--- config.mk ---
export PLATFORM = asap7
export DESIGN_NAME = mul_seq_ctrl
export DESIGN_NICKNAME = d
export VERILOG_FILES = /design/src/rtl/mul_pkg.sv /design/src/rtl/mul_iter_cnt.sv /design/src/rtl/mul_seq_ctrl.sv
export SDC_FILE = /design/constraint.sdc
export NUM_CORES = 1
export LEC_CHECK = 0
export ABC_AREA = 1
export BUFFER_PORTS_ARGS = -buffer_cell BUFx4_ASAP7_75t_R
export CORE_MARGIN = 1.5
export CORE_UTILIZATION = 45
export CORNER = TC
export DETAILED_ROUTE_END_ITERATION = 8
export PLACE_DENSITY = 0.72
export SLEW_MARGIN = 30
export SYNTH_ARGS = -nofsm -noshare
export SYNTH_HDL_FRONTEND = slang
export SYNTH_SLANG_ARGS = --single-unit
--- constraint.sdc ---
# times in ps, capacitances in fF
create_clock -name clk -period 170 [get_ports clk]
set_input_delay 8.5 -clock clk [delete_from_list [all_inputs] [get_ports clk]]
set_output_delay 8.5 -clock clk [all_outputs]
set_load 0.5 [all_outputs]
--- src/rtl/mul_pkg.sv ---
// -----------------------------------------------------------------------------
// mul_pkg
// Shared types and helpers for the repeated-addition multiplier controller.
//   mul_state_e : controller state encoding (IDLE, LOAD, ACC, DONE)
//   W_DEFAULT   : default operand width
//   iter_limit  : watchdog limit on ACC iterations (MAX_ITER==0 -> 2**W)
// -----------------------------------------------------------------------------
package mul_pkg;

   typedef enum logic [1:0] {
      IDLE = 2'd0,
      LOAD = 2'd1,
      ACC  = 2'd2,
      DONE = 2'd3
   } mul_state_e;

   localparam int W_DEFAULT = 2;

   // A correct datapath never needs more than 2**W-1 accumulations, so a
   // limit of 2**W can only be reached when zero_in is stuck low.
   function automatic int iter_limit(input int w, input int max_iter);
      return (max_iter == 0) ? (1 << w) : max_iter;
   endfunction

endpackage

--- src/rtl/mul_iter_cnt.sv ---
// -----------------------------------------------------------------------------
// mul_iter_cnt
// Watchdog iteration counter: cleared on accepted start, counts accumulate
// cycles, flags when the limit is reached and then holds.
// Ports:
//   clk, rst_n : clock, asynchronous active-low reset
//   i_clr      : synchronous clear (wins over i_en)
//   i_en       : count one iteration
//   o_hit      : counter has reached LIMIT
// -----------------------------------------------------------------------------
module mul_iter_cnt #(
   parameter int LIMIT = 4,
   parameter int CW    = $clog2(LIMIT) + 1
) (
   input  logic clk,
   input  logic rst_n,
   input  logic i_clr,
   input  logic i_en,
   output logic o_hit
);

   localparam logic [CW-1:0] LIMIT_V = CW'(LIMIT);

   logic [CW-1:0] r_cnt;

   always_ff @(posedge clk or negedge rst_n) begin
      if (!rst_n) begin
         r_cnt <= '0;
      end else if (i_clr) begin
         r_cnt <= '0;
      end else if (i_en && !o_hit) begin
         r_cnt <= r_cnt + 1'b1;
      end
   end

   assign o_hit = (r_cnt == LIMIT_V);

endmodule

--- src/rtl/mul_seq_ctrl.sv ---
// -----------------------------------------------------------------------------
// mul_seq_ctrl
// Sequencing FSM for the shift-free repeated-addition multiplier datapath.
// Accepts an operand pair, drives the datapath strobes, waits for the B
// counter to reach zero and holds the result valid until it is accepted.
// Ports:
//   clk, rst_n               : clock, asynchronous active-low reset
//   start_valid/start_ready  : operand handshake (ready only in IDLE)
//   op_b                     : multiplier operand, sampled for B==0 early exit
//   abort                    : ends LOAD/ACC early with the partial product
//   zero_in                  : datapath flag, B counter == 0
//   ld_a, ld_b, clr_f        : datapath load/clear strobes (transfer cycle)
//   dec_b                    : datapath B -= 1 and F += A
//   busy                     : not in IDLE
//   res_valid/res_ready      : result handshake
//   err                      : sticky watchdog error, cleared on next start
//   o_dbg_state              : current FSM state
// Handshakes: a transfer happens on a rising clk edge where valid and ready
// are both high; valid, once raised, holds with its payload until that edge.
// -----------------------------------------------------------------------------
module mul_seq_ctrl
   import mul_pkg::*;
#(
   parameter int W        = W_DEFAULT,
   parameter int MAX_ITER = 0
) (
   input  logic         clk,
   input  logic         rst_n,
   input  logic         start_valid,
   output logic         start_ready,
   input  logic [W-1:0] op_b,
   input  logic         abort,
   input  logic         zero_in,
   output logic         ld_a,
   output logic         ld_b,
   output logic         clr_f,
   output logic         dec_b,
   output logic         busy,
   output logic         res_valid,
   input  logic         res_ready,
   output logic         err,
   output mul_state_e   o_dbg_state
);

   localparam int LIMIT   = iter_limit(W, MAX_ITER);
   localparam int CW_ITER = $clog2(LIMIT) + 1;

   mul_state_e r_state;
   mul_state_e w_next;
   logic       r_b_zero;
   logic       r_err;
   logic       w_accept;
   logic       w_hit;
   logic       w_wd_trip;

   // rst_n gating keeps the transfer strobes and start_ready low while
   // reset is asserted, even if start_valid is already high.
   assign w_accept = (r_state == IDLE) && start_valid && rst_n;

   // Watchdog fires only when neither zero_in nor abort ended ACC first.
   assign w_wd_trip = (r_state == ACC) && !zero_in && !abort && w_hit;

   mul_iter_cnt #(
      .LIMIT (LIMIT),
      .CW    (CW_ITER)
   ) u_iter_cnt (
      .clk   (clk),
      .rst_n (rst_n),
      .i_clr (w_accept),
      .i_en  (dec_b),
      .o_hit (w_hit)
   );

   // State register
   always_ff @(posedge clk or negedge rst_n) begin
      if (!rst_n) begin
         r_state <= IDLE;
      end else begin
         r_state <= w_next;
      end
   end

   // Next-state logic
   always_comb begin
      w_next = r_state;
      case (r_state)
         IDLE: if (start_valid) w_next = LOAD;
         LOAD: w_next = (abort || r_b_zero) ? DONE : ACC;
         ACC:  if (abort || zero_in || w_hit) w_next = DONE;
         DONE: if (res_ready) w_next = IDLE;
         default: w_next = IDLE;
      endcase
   end

   // Output decode
   always_comb begin
      start_ready = (r_state == IDLE) && rst_n;
      ld_a        = w_accept;
      ld_b        = w_accept;
      clr_f       = w_accept;
      // An aborting or watchdog-tripping cycle must not add another A.
      dec_b       = (r_state == ACC) && !zero_in && !abort && !w_hit;
      busy        = (r_state != IDLE);
      res_valid   = (r_state == DONE);
   end

   // B==0 is captured at transfer so LOAD can skip ACC entirely.
   always_ff @(posedge clk or negedge rst_n) begin
      if (!rst_n) begin
         r_b_zero <= 1'b0;
      end else if (w_accept) begin
         r_b_zero <= (op_b == '0);
      end
   end

   always_ff @(posedge clk or negedge rst_n) begin
      if (!rst_n) begin
         r_err <= 1'b0;
      end else if (w_accept) begin
         r_err <= 1'b0;
      end else if (w_wd_trip) begin
         r_err <= 1'b1;
      end
   end

   assign err         = r_err;
   assign o_dbg_state = r_state;

   a_no_ldb_decb: assert property (@(posedge clk) disable iff (!rst_n) !(ld_b && dec_b));

endmodule

==> impl_results.md, run 1 <==
- Required time at the worst-slack endpoint: 162 ps
- Number of buffers on the longest clock path: 2
- Num ports: 18
- Routed length on M3: 75 um
- Final worst hold slack: 2.194 ps
- Yosys cell types: 19
- Clock period minus final worst setup slack: 214.0 ps
- Filler Cells Inserted: 88
- Aggregate routed wire length: 156 um
- Tightest Pin Transition: 48.09 ps
- Ratio of total power to cell area: 34710 nW/um^2
- Cells after Synth: 59
- First DRT Iteration DRCs: 9
- Number of nets with antenna violations after routing: 0
- Setup WS post-layout: -43.97 ps
- Final Power: 461.1 uW
- Wire length of the first global-routing pass: 264 um
- Share of total power in the clock network: 0.091
- Number of buffers inserted during clock tree synthesis: 3
- Dpl ws: -34.26 ps
- Number of diodes: 0
- Critical path class: flip-flop to output port
- Clock tree from TritonCTS: done
- DP HPWL: 129.6 um
- Beginning of the worst hold path: op_b[1]
- Setup TNS after final layout: -501.0 ps
- Normalized max-slew margin: 0.8497
- Violated checks: setup timing
- Post-route design area: 13.28 sq um
- Last weighted congestion value of the routability-driven placer: 0.4927
- DR WL/cell: 1.156 um
- Number of endpoints with negative hold slack in the final report: 0
- Drt via density: 4.570
- Final setup fails: 15
- Maximum clock skew at final layout: 2.354 ps
- Combinational group share of total power: 0.704
- Number of placed instances, taps included: 121
- Status: finished, violations left
- Number of detailed-routing iterations run before antenna repair: 2
- Achievable clock frequency: 4674 MHz
- Die Wd: 7.175 um
- Maximum number of pins on one net before global-route repair: 8
- Number of flip-flops and latches in the synthesized netlist: 7
- Peak supply drop: 8.440 mV
- Global Route Usage Sum: 0.04265
- Floorplan Core Area: 16.84 sq um
- Sequential element share of the synthesized area: 0.3383
- Input/output buffers: 17
- Switching Fraction: 0.3832
- Internal cell power: 284.4 uW
- Post-route insts no fill: 135
- Fraction of final layout cells sized beyond drive strength 1: 0.5524
- Starting Density: 0.4658
- Final worst-path cycle share: 1.259
- Number of levels the H-tree was split into: 1
- Area growth from synthesis to layout: 69.33%
- Path type of the worst min-delay path: primary input to flip-flop
- RSZ-0062 raised after global routing: yes
- Sink count of the clock tree: 7
- Number of maximum-capacitance constraint violations: 0
- Area of placed instances: 11.61 sq um
- Die area: 51.48 sq um
- Post-layout util: 0.7887
- Proportion of power drawn by flip-flops and latches: 0.206
- Critical path launch point: o_dbg_state[0]$_DFFE_PN0P_
- Crit-path max FO: 3
- Insertion delay to the later sink of the worst-skew pair: 37 ps
- Number of nets in the layout: 114
- Critical path endpoint category: output port
- Placement Rows: 15
- Arrival time of data at the critical path endpoint: 205 ps
- Average cell area after synthesis: 0.1329 sq um
- Overall die height: 7.175 um
- Number of global-route vias before repair: 622
- Routed wl M4: 13 um
- FF-to-FF Start: o_dbg_state[1]$_DFFE_PN0P_
- Final-report max-slew violation count: 0
- Via total after detailed routing: 617
- DRC violations left: 0
- M2 WL: 63 um
- Netlist Area Pre-Place: 7.844 sq um
- Critical Path Start Type: flip-flop
- Clock edge transition at the registers on the reported setup and hold paths: 16 ps
- Root buffer selected by CTS: BUFx2_ASAP7_75t_R
- Aggregate global routing overflow: 0
- Static leakage power: 12.65 nW
- Count of warnings emitted by yosys: 1
- Net switching power: 176.7 uW
worst max-delay path, stage by stage (launching register included):
cell                     delay [ps]
DFFASRHQNx1_ASAP7_75t_R          60
BUFx6f_ASAP7_75t_R               24
INVx3_ASAP7_75t_R                 8
NOR2x1_ASAP7_75t_R               16
NAND2x2_ASAP7_75t_R              20
NOR2x2_ASAP7_75t_R               12
BUFx4_ASAP7_75t_R                26
cells in the mapped netlist:
master                   number  area [sq um]
AO21x1_ASAP7_75t_R            2        0.1750
AOI21x1_ASAP7_75t_R           2        0.2333
BUFx2_ASAP7_75t_R             3        0.2187
BUFx6f_ASAP7_75t_R            2        0.2916
DFFASRHQNx1_ASAP7_75t_R       7         2.654
INVx1_ASAP7_75t_R             6        0.2624
INVx2_ASAP7_75t_R             1       0.05832
INVx3_ASAP7_75t_R             1       0.07290
NAND2x1_ASAP7_75t_R           7        0.6124
NAND2x2_ASAP7_75t_R           3        0.4374
NAND3x1_ASAP7_75t_R           2        0.3208
NOR2x1_ASAP7_75t_R            9        0.7873
NOR2x2_ASAP7_75t_R            2        0.2916
NOR3x1_ASAP7_75t_R            1        0.1604
OAI21x1_ASAP7_75t_R           7        0.8165
OR2x2_ASAP7_75t_R             1       0.08748
TIEHIx1_ASAP7_75t_R           1       0.04374
XNOR2x2_ASAP7_75t_R           1        0.1604
XOR2x2_ASAP7_75t_R            1        0.1604
final cells by class:
type / instances / area (sq um) / area share
Multi-Input combinational cell: 38 / 4.359 / 0.3282
Inverter: 8 / 0.4374 / 0.03293
Timing Repair Buffer: 41 / 4.359 / 0.3282
Clock buffer: 4 / 0.2916 / 0.02195
Tie cell: 7 / 0.3062 / 0.02305
Sequential cell: 7 / 2.654 / 0.1998
Tap cell: 30 / 0.8748 / 0.06586
timing repair:
item,CTS,global route
cloned,0,0
pin swaps,8,3
setup buffers,8,1
resized for setup,20,1
hold buffers,1,1
setup endpoints to repair,15,15
hold endpoints to repair,7,3
logic make-up (layout without fill, tap and decap cells):
group | count (synthesis) | count (layout) | synth area share
XOR/XNOR | 2 | 2 | 0.04089
buffers and inverters | 13 | 53 | 0.1152
AO/OA/AOI/OAI | 11 | 11 | 0.1561
other | 1 | 7 | 0.005576
AND/OR/NAND/NOR | 25 | 25 | 0.3439
flip-flops | 7 | 7 | 0.3383
per-layer routing:
metal / GRT usage / up-vias / part of all wire
M1: - / 261 / -
M2: 0.08104 / 315 / 0.40
M3: 0.08265 / 29 / 0.48
M4: 0.02477 / 12 / 0.083
M5: 0.02101 / 0 / 0.026
M6: 0 / 0 / 0
M7: 0 / - / 0
layout by cell type (no fill, tap or decap), drive strengths merged, types with 2 or more instances in the layout:
cell type	netlist	routed
AO21	2	2
DFFASRHQN	7	7
BUF	5	45
AOI21	2	2
OAI21	7	7
INV	8	8
NOR2	11	11
TIEHI	1	7
NAND2	10	10
NAND3	2	2
power groups by stage:
stage,clock network [mW],logic (mW),registers (mW)
2_1_floorplan,0,0.178,0.0947
3_3_place_gp,0,0.268,0.0960
3_5_place_dp,0,0.268,0.0971
4_1_cts,0.0419,0.328,0.0961
5_1_grt,0.0441,0.338,0.0960
6_report,0.0418,0.324,0.0948
final timing paths:
check | endpoint | slack (ps) | cells past startpoint
hold reg to reg | err$_DFFE_PN0P_ | 58 | 1
setup reg to reg | u_iter_cnt.r_cnt[2]$_DFFE_PN0P_ | -37 | 6
min in group asynchronous | o_dbg_state[1]$_DFFE_PN0P_ | 16 | 4
hold / removal | r_b_zero$_DFFE_PN0P_ | 2 | 3
max in group asynchronous | u_iter_cnt.r_cnt[2]$_DFFE_PN0P_ | 138 | 4
setup / recovery | dec_b | -44 | 6
state kept, by name (all words and copies together) (netlist names):
name and cells:
o_dbg_state 2, u_iter_cnt.r_cnt 3, r_b_zero 1, err 1
Note: power is estimated with default switching activity, not from simulation.
==> inputs of run 2 (changes only) <==
--- a/config.mk
+++ b/config.mk
@@ -13,3 +13,3 @@
 export DETAILED_ROUTE_END_ITERATION = 8
-export PLACE_DENSITY = 0.72
+export PLACE_DENSITY = 0.74
 export SLEW_MARGIN = 30
==> constraint.sdc (replaced) <==
# times in ps, capacitances in fF
create_clock -name clk -period 170 [get_ports clk]
set_input_delay 17 -clock clk [delete_from_list [all_inputs] [get_ports clk]]
set_output_delay 17 -clock clk [all_outputs]
set_load 0.5 [all_outputs]
==> impl_results.md, run 2 (same netlist as run 1, synthesis figures left out) <==
- Final worst hold slack: 7.758 ps (+5.564 ps)
- Cell count of the worst reg-to-reg path: 8 (+2)
- Drt via density: 5.007 (+9.6%)
- Final worst-path cycle share: 1.304 (+0.04529)
- Number of maximum-capacitance constraint violations: 0 (unchanged)
- Ratio of total power to cell area: 36040 nW/um^2 (+3.8%)
- Root buffer selected by CTS: BUFx2_ASAP7_75t_R
- R2r endpoint: o_dbg_state[0]$_DFFE_PN0P_
- Net switching power: 192.6 uW (+9.0%)
- Share of total power in the clock network: 0.087 (-0.004)
- Most frequent standard cell in the layout excluding fill and tap cells: BUFx3_ASAP7_75t_R
- Normalized max-slew margin: 0.8573 (+0.007601)
- Filler Cells Inserted: 71 (-19%)
- Number of detailed-routing iterations run before antenna repair: 2 (unchanged)
- Crit-path max FO: 4 (+1)
- Global Route Usage Sum: 0.05078 (+0.008124)
- Number of flip-flops under the largest register name: 3 (unchanged)
- Switching Fraction: 0.3903 (+0.007133)
- Proportion of power drawn by flip-flops and latches: 0.193 (-0.013)
- Critical path endpoint category: output port
- Aggregate global routing overflow: 0 (unchanged)
- Number of buffers inserted during clock tree synthesis: 3 (unchanged)
- Critical Path Start Type: flip-flop
- Arrival time of data at the critical path endpoint: 205 ps (about the same)
- Number of buffers on the longest clock path: 2 (unchanged)
- Final setup fails: 16 (+1)
- FF-to-FF Start: o_dbg_state[0]$_DFFE_PN0P_
- Die area: 51.48 sq um (unchanged)
- Peak supply drop: 10.40 mV (+23%)
- Setup WS post-layout: -51.67 ps (-7.699 ps)
- Top library cells by usage in the layout, fill and taps aside: BUFx3_ASAP7_75t_R, BUFx4_ASAP7_75t_R, BUFx6f_ASAP7_75t_R
- Wire length of the first global-routing pass: 322 um (+22%)
- Slack of the worst reg-to-reg path: -43 ps (-5 ps)
- RSZ-0062 raised after global routing: yes
- Sink count of the clock tree: 7 (unchanged)
- Tightest Pin Transition: 45.66 ps (-2.433 ps)
- Final-report max-slew violation count: 0 (unchanged)
- Maximum number of pins on one net before global-route repair: 8 (unchanged)
- Number of levels the H-tree was split into: 1 (unchanged)
- Largest register by flop count: u_iter_cnt.r_cnt
- Floorplan Core Area: 16.84 sq um (unchanged)
- Via total after detailed routing: 686 (+11%)
- Clock edge transition at the registers on the reported setup and hold paths: 16 ps (about the same)
- Number of diodes: 0 (unchanged)
- Clock period minus final worst setup slack: 221.7 ps (+7.699 ps)
- DR WL/cell: 1.380 um (+19%)
- Number of endpoints with negative hold slack in the final report: 0 (unchanged)
- Insertion delay to the later sink of the worst-skew pair: 38 ps (about the same)
- Required time at the worst-slack endpoint: 153 ps (-9 ps)
- DP HPWL: 141.7 um (+9.3%)
- Fraction of final layout cells sized beyond drive strength 1: 0.5888 (+0.03640)
- Aggregate routed wire length: 189 um (+21%)
- Num ports: 18 (unchanged)
- Number of nets in the layout: 116 (+1.8%)
- Overall die height: 7.175 um (unchanged)
- Combinational group share of total power: 0.721 (+0.017)
- Number of nets with antenna violations after routing: 0 (unchanged)
- Starting Density: 0.4658 (unchanged)
- Number of global-route vias before repair: 702 (+13%)
- Path type of the worst min-delay path: primary input to async pin
- Internal cell power: 300.8 uW (+5.8%)
- Input/output buffers: 17 (unchanged)
- Die Wd: 7.175 um (unchanged)
- Status: finished, violations left
- Clock tree from TritonCTS: done
- Violated checks: setup timing
- Achievable clock frequency: 4511 MHz (-3.5%)
- Area growth from synthesis to layout: 74.54%
- Last weighted congestion value of the routability-driven placer: 0.4679 (-5.0%)
- Maximum clock skew at final layout: 1.936 ps (-0.4180 ps)
- First DRT Iteration DRCs: 5 (-4)
- Static leakage power: 13.17 nW (+4.1%)
- Placement Rows: 15 (unchanged)
- Critical path class: flip-flop to output port
- Post-route design area: 13.69 sq um (+3.1%)
- DRC violations left: 0 (unchanged)
- Area of placed instances: 11.69 sq um (+0.75%)
## run 2: cell count changes in the layout (fill, tap and decap cells not counted), sizes merged
cell  delta
BUF      +2
## run 2: through the flow
step	std cells	total power, mW	TNS (ps)	utilization	setup slack [ps]
2_1_floorplan	65	0.2724	-160.8	-	-26.75
4_1_cts	137	0.4874	-570.4	0.8078	-48.57
3_5_place_dp	122	0.3660	-369.2	0.6944	-36.47
3_3_place_gp	122	0.3620	-316.0	0.6944	-32.31
5_1_grt	137	0.5109	-713.0	0.8130	-58.86
6_report	137	0.4934	-615.4	0.8130	-51.67
## run 2: area by class of cell
cell class	instances	area, sq um	area share
clock buffers	4	0.2916	0.02130
inverters	8	0.4374	0.03195
multi-input cells	38	4.534	0.3312
flip-flops and latches	7	2.654	0.1938
well taps	30	0.8748	0.06390
tie cells	7	0.3062	0.02236
repair buffers	43	4.593	0.3355
## run 2: layer usage
layer  vias to the layer above  wire length (um)  track usage
M1                         265                 -            -
M2                         369                73       0.1034
M3                          41                97       0.1064
M4                          11                13      0.01817
M5                           0                 5      0.01765
M6                           0                 0            0
M7                           -                 0            0
## run 2: power groups by stage
stage | Sequential, mW | Combinational, mW | Clock (mW)
after floorplan | 0.0947 | 0.178 | 0
after global placement | 0.0965 | 0.266 | 0
after detailed placement | 0.0978 | 0.268 | 0
after CTS | 0.0945 | 0.351 | 0.0423
after global routing | 0.0966 | 0.369 | 0.0452
final | 0.0950 | 0.356 | 0.0428
## run 2: worst max path at each step
stage / startpoint / end / slack, ps / depth (start not counted)
finish: o_dbg_state[0]$_DFFE_PN0P_ / ld_b / -52 / 6
global route: o_dbg_state[0]$_DFFE_PN0P_ / ld_a / -59 / 6
detailed placement: o_dbg_state[1]$_DFFE_PN0P_ / u_iter_cnt.r_cnt[0]$_DFFE_PN0P_ / -36 / 5
global placement: o_dbg_state[0]$_DFFE_PN0P_ / dec_b / -32 / 6
floorplan: o_dbg_state[1]$_DFFE_PN0P_ / u_iter_cnt.r_cnt[2]$_DFFE_PN0P_ / -27 / 6
CTS: o_dbg_state[0]$_DFFE_PN0P_ / ld_b / -49 / 6
## run 2: what timing repair did
action / 4_1_cts / 5_1_grt
endpoints found under the hold margin: 7 / 0
pin swaps: 8 / 3
setup endpoints to repair: 16 / 16
setup buffers: 10 / 0
hold buffers: 1 / 0
resized for setup: 21 / 2
## run 2: critical path: stages (launching register included)
cell                     delay [ps]
DFFASRHQNx1_ASAP7_75t_R          61
BUFx6f_ASAP7_75t_R               25
NAND2x2_ASAP7_75t_R              14
NOR2x2_ASAP7_75t_R               17
NAND2x2_ASAP7_75t_R              17
INVx3_ASAP7_75t_R                12
BUFx4f_ASAP7_75t_R               19
==> inputs of run 3 (changes only) <==
- BUFFER_PORTS_ARGS: -buffer_cell BUFx4_ASAP7_75t_R -> unset
- CORE_AREA: unset -> 1.5 1.5 5.6 5.8
- CORE_MARGIN: 1.5 -> unset
- CORE_UTILIZATION: 45 -> unset
- DIE_AREA: unset -> 0 0 7.1 7.3
- DONT_BUFFER_PORTS: unset -> 1
- PLACE_DENSITY: 0.74 -> 0.68
==> impl_results.md, run 3 (same netlist as run 1, synthesis figures left out) <==
- Final setup fails: 15 (-1)
- Required time at the worst-slack endpoint: 153 ps (about the same)
- Ratio of total power to cell area: 37950 nW/um^2 (+5.3%)
- Via total after detailed routing: 610 (-11%)
- Peak per-stage delay on the critical path: 62 ps (about the same)
- Hold Path Depth: 4
- Number of diodes: 0 (unchanged)
- Static leakage power: 11.54 nW (-12%)
- Crit-path max FO: 4 (unchanged)
- Maximum clock skew at final layout: 2.143 ps (+0.2062 ps)
- Die Wd: 7.100 um (-1.0%)
- Fraction of final layout cells sized beyond drive strength 1: 0.5882 (about the same)
- Number of flip-flops under the largest register name: 3 (unchanged)
- DP HPWL: 129 um (-9.0%)
- Path type of the worst min-delay path: primary input to flip-flop
- Starting Density: 0.4782 (+0.01244)
- Critical path class: flip-flop to output port
- Largest register by flop count: u_iter_cnt.r_cnt
- Wire length of the first global-routing pass: 292 um (-9.3%)
- Buf+Inv Stages, Crit Path: 3 (unchanged)
- Worst-path cell chain: BUFx6f > NAND2x2 > NOR2x2 > NAND2x2 > INVx2 > BUFx6f
- Clock edge transition at the registers on the reported setup and hold paths: 17 ps (about the same)
- Last weighted congestion value of the routability-driven placer: 0.4721 (+0.90%)
- Sink count of the clock tree: 7 (unchanged)
- Crit path depth: 6 (unchanged)
- Peak supply drop: 10.55 mV (+1.4%)
- Global Route Usage Sum: 0.04452 (-0.006257)
- Worst path slowest cell: DFFASRHQNx1_ASAP7_75t_R
- Number of levels the H-tree was split into: 1 (unchanged)
- Critical path endpoint category: output port
- Final Power: 490.8 uW (-0.53%)
- Number of endpoints with negative hold slack in the final report: 0 (unchanged)
- Die area: 51.83 sq um (+0.68%)
- Num ports: 18 (unchanged)
- Placement Rows: 15 (unchanged)
- Overall die height: 7.300 um (+1.7%)
- Number of nets with antenna violations after routing: 0 (unchanged)
- Dpl ws: -35.27 ps (+1.197 ps)
- Final worst-path cycle share: 1.290 (-0.01386)
- Status: finished, violations left
- Achievable clock frequency: 4560 MHz (+1.1%)
- Clock tree from TritonCTS: done
- Arrival time of data at the critical path endpoint: 202 ps (-2 ps)
- Root buffer selected by CTS: BUFx2_ASAP7_75t_R
- Aggregate global routing overflow: 0 (unchanged)
- Normalized max-slew margin: 0.8415 (-0.01578)
- Top library cells by usage in the layout, fill and taps aside: BUFx3_ASAP7_75t_R, BUFx2_ASAP7_75t_R, OAI21x1_ASAP7_75t_R, DFFASRHQNx1_ASAP7_75t_R, TIEHIx1_ASAP7_75t_R
- First DRT Iteration DRCs: 16 (+11)
- Tightest Pin Transition: 50.71 ps (+5.050 ps)
- Clock period minus final worst setup slack: 219.3 ps (-2.357 ps)
- Input/output buffers: 0 (-17)
- Insertion delay to the later sink of the worst-skew pair: 37 ps (about the same)
- Final-report max-slew violation count: 0 (unchanged)
- RSZ-0062 raised after global routing: yes
- Number of buffers inserted during clock tree synthesis: 3 (unchanged)
- DR WL/cell: 1.220 um (-12%)
- Crit-path leading delay family: flip-flops
- Number of detailed-routing iterations run before antenna repair: 3 (+1)
- Number of nets in the layout: 111 (-4.3%)
- Filler Cells Inserted: 76 (+7.0%)
- Number of maximum-capacitance constraint violations: 0 (unchanged)
- Area used by multi-input combinational logic: 4.666 sq um (+2.9%)
- Footprint of the flip-flops and latches: 2.654 sq um (unchanged)
- Number of buffers on the longest clock path: 2 (unchanged)
- Maximum number of pins on one net before global-route repair: 8 (unchanged)
- Drt via density: 4.621 (-7.7%)
- Cell count of the worst reg-to-reg path: 7 (-1)
- Aggregate routed wire length: 161 um (-15%)
- Critical Path Start Type: flip-flop
- Floorplan Core Area: 16.40 sq um (-2.6%)
- Area growth from synthesis to layout: 64.87%
- Number of global-route vias before repair: 691 (-1.6%)
- DRC violations left: 0 (unchanged)
- Most frequent standard cell in the layout excluding fill and tap cells: BUFx3_ASAP7_75t_R
- Setup WS post-layout: -49.31 ps (+2.357 ps)
- Violated checks: setup timing
[run 3: cell count changes in the layout (fill, tap and decap cells not counted), sizes merged]
cell,before,now
BUF,47,42
[run 3: metal layers]
metal	routed length, um	track usage
M7	0	0
M6	0	0
M5	16	0.02545
M4	8	0.01298
M3	85	0.1015
M2	50	0.07567
[run 3: area by class of cell]
cell class | instances | area share
multi-input cells | 38 | 0.3608
flip-flops and latches | 7 | 0.2052
inverters | 8 | 0.03382
repair buffers | 38 | 0.2762
tie cells | 7 | 0.02368
well taps | 30 | 0.06764
clock buffers | 4 | 0.03269
[run 3: worst paths after layout]
kind                            slack, ps                              end                        from
worst min register to register         57                  err$_DFFE_PN0P_             err$_DFFE_PN0P_
worst max register to register        -37  u_iter_cnt.r_cnt[1]$_DFFE_PN0P_  o_dbg_state[0]$_DFFE_PN0P_
min in group asynchronous               5       o_dbg_state[1]$_DFFE_PN0P_                       rst_n
worst min-delay path                    3       o_dbg_state[0]$_DFFE_PN0P_                   res_ready
max in group asynchronous             151             r_b_zero$_DFFE_PN0P_                       rst_n
worst max-delay path                  -49                            clr_f  o_dbg_state[0]$_DFFE_PN0P_
[run 3: worst reg2reg max path: cells and delay by family (launching register included)]
kind / cells / stage delay, ps
DFF: 1 / 62
and+or+nand+nor: 3 / 49
buffers and inverters: 2 / 46
AOI/OAI and AO/OA: 2 / 32
[run 3: power by group]
part	switching, mW	internal, mW
Sequential	0.0188	0.0769
Combinational	0.151	0.182
Clock	0.0198	0.0425
Total	0.190	0.301
[run 3: per-stage QoR]
step | TNS, ps | instances | instance area [sq um] | hold WS (ps) | utilization
detailed placement | -300.3 | 112 | 10.57 | -4.027 | 0.6444
floorplan | -160.8 | 65 | 8.209 | -4.163 | -
finish | -558.3 | 132 | 12.93 | 2.933 | 0.7884
global route | -652.2 | 132 | 12.93 | 3.534 | 0.7884
CTS | -561.1 | 131 | 12.77 | 4.094 | 0.7787
global placement | -283.2 | 112 | 10.57 | -4.007 | 0.6444
[run 3: repair_timing]
| action | in CTS | in global routing |
|---|---|---|
| gates resized for setup | 13 | 1 |
| setup buffers | 8 | 3 |
| hold endpoints to repair | 13 | 0 |
| endpoints found under the setup margin | 15 | 16 |
| pin swaps | 11 | 5 |
| hold buffers | 7 | 0 |
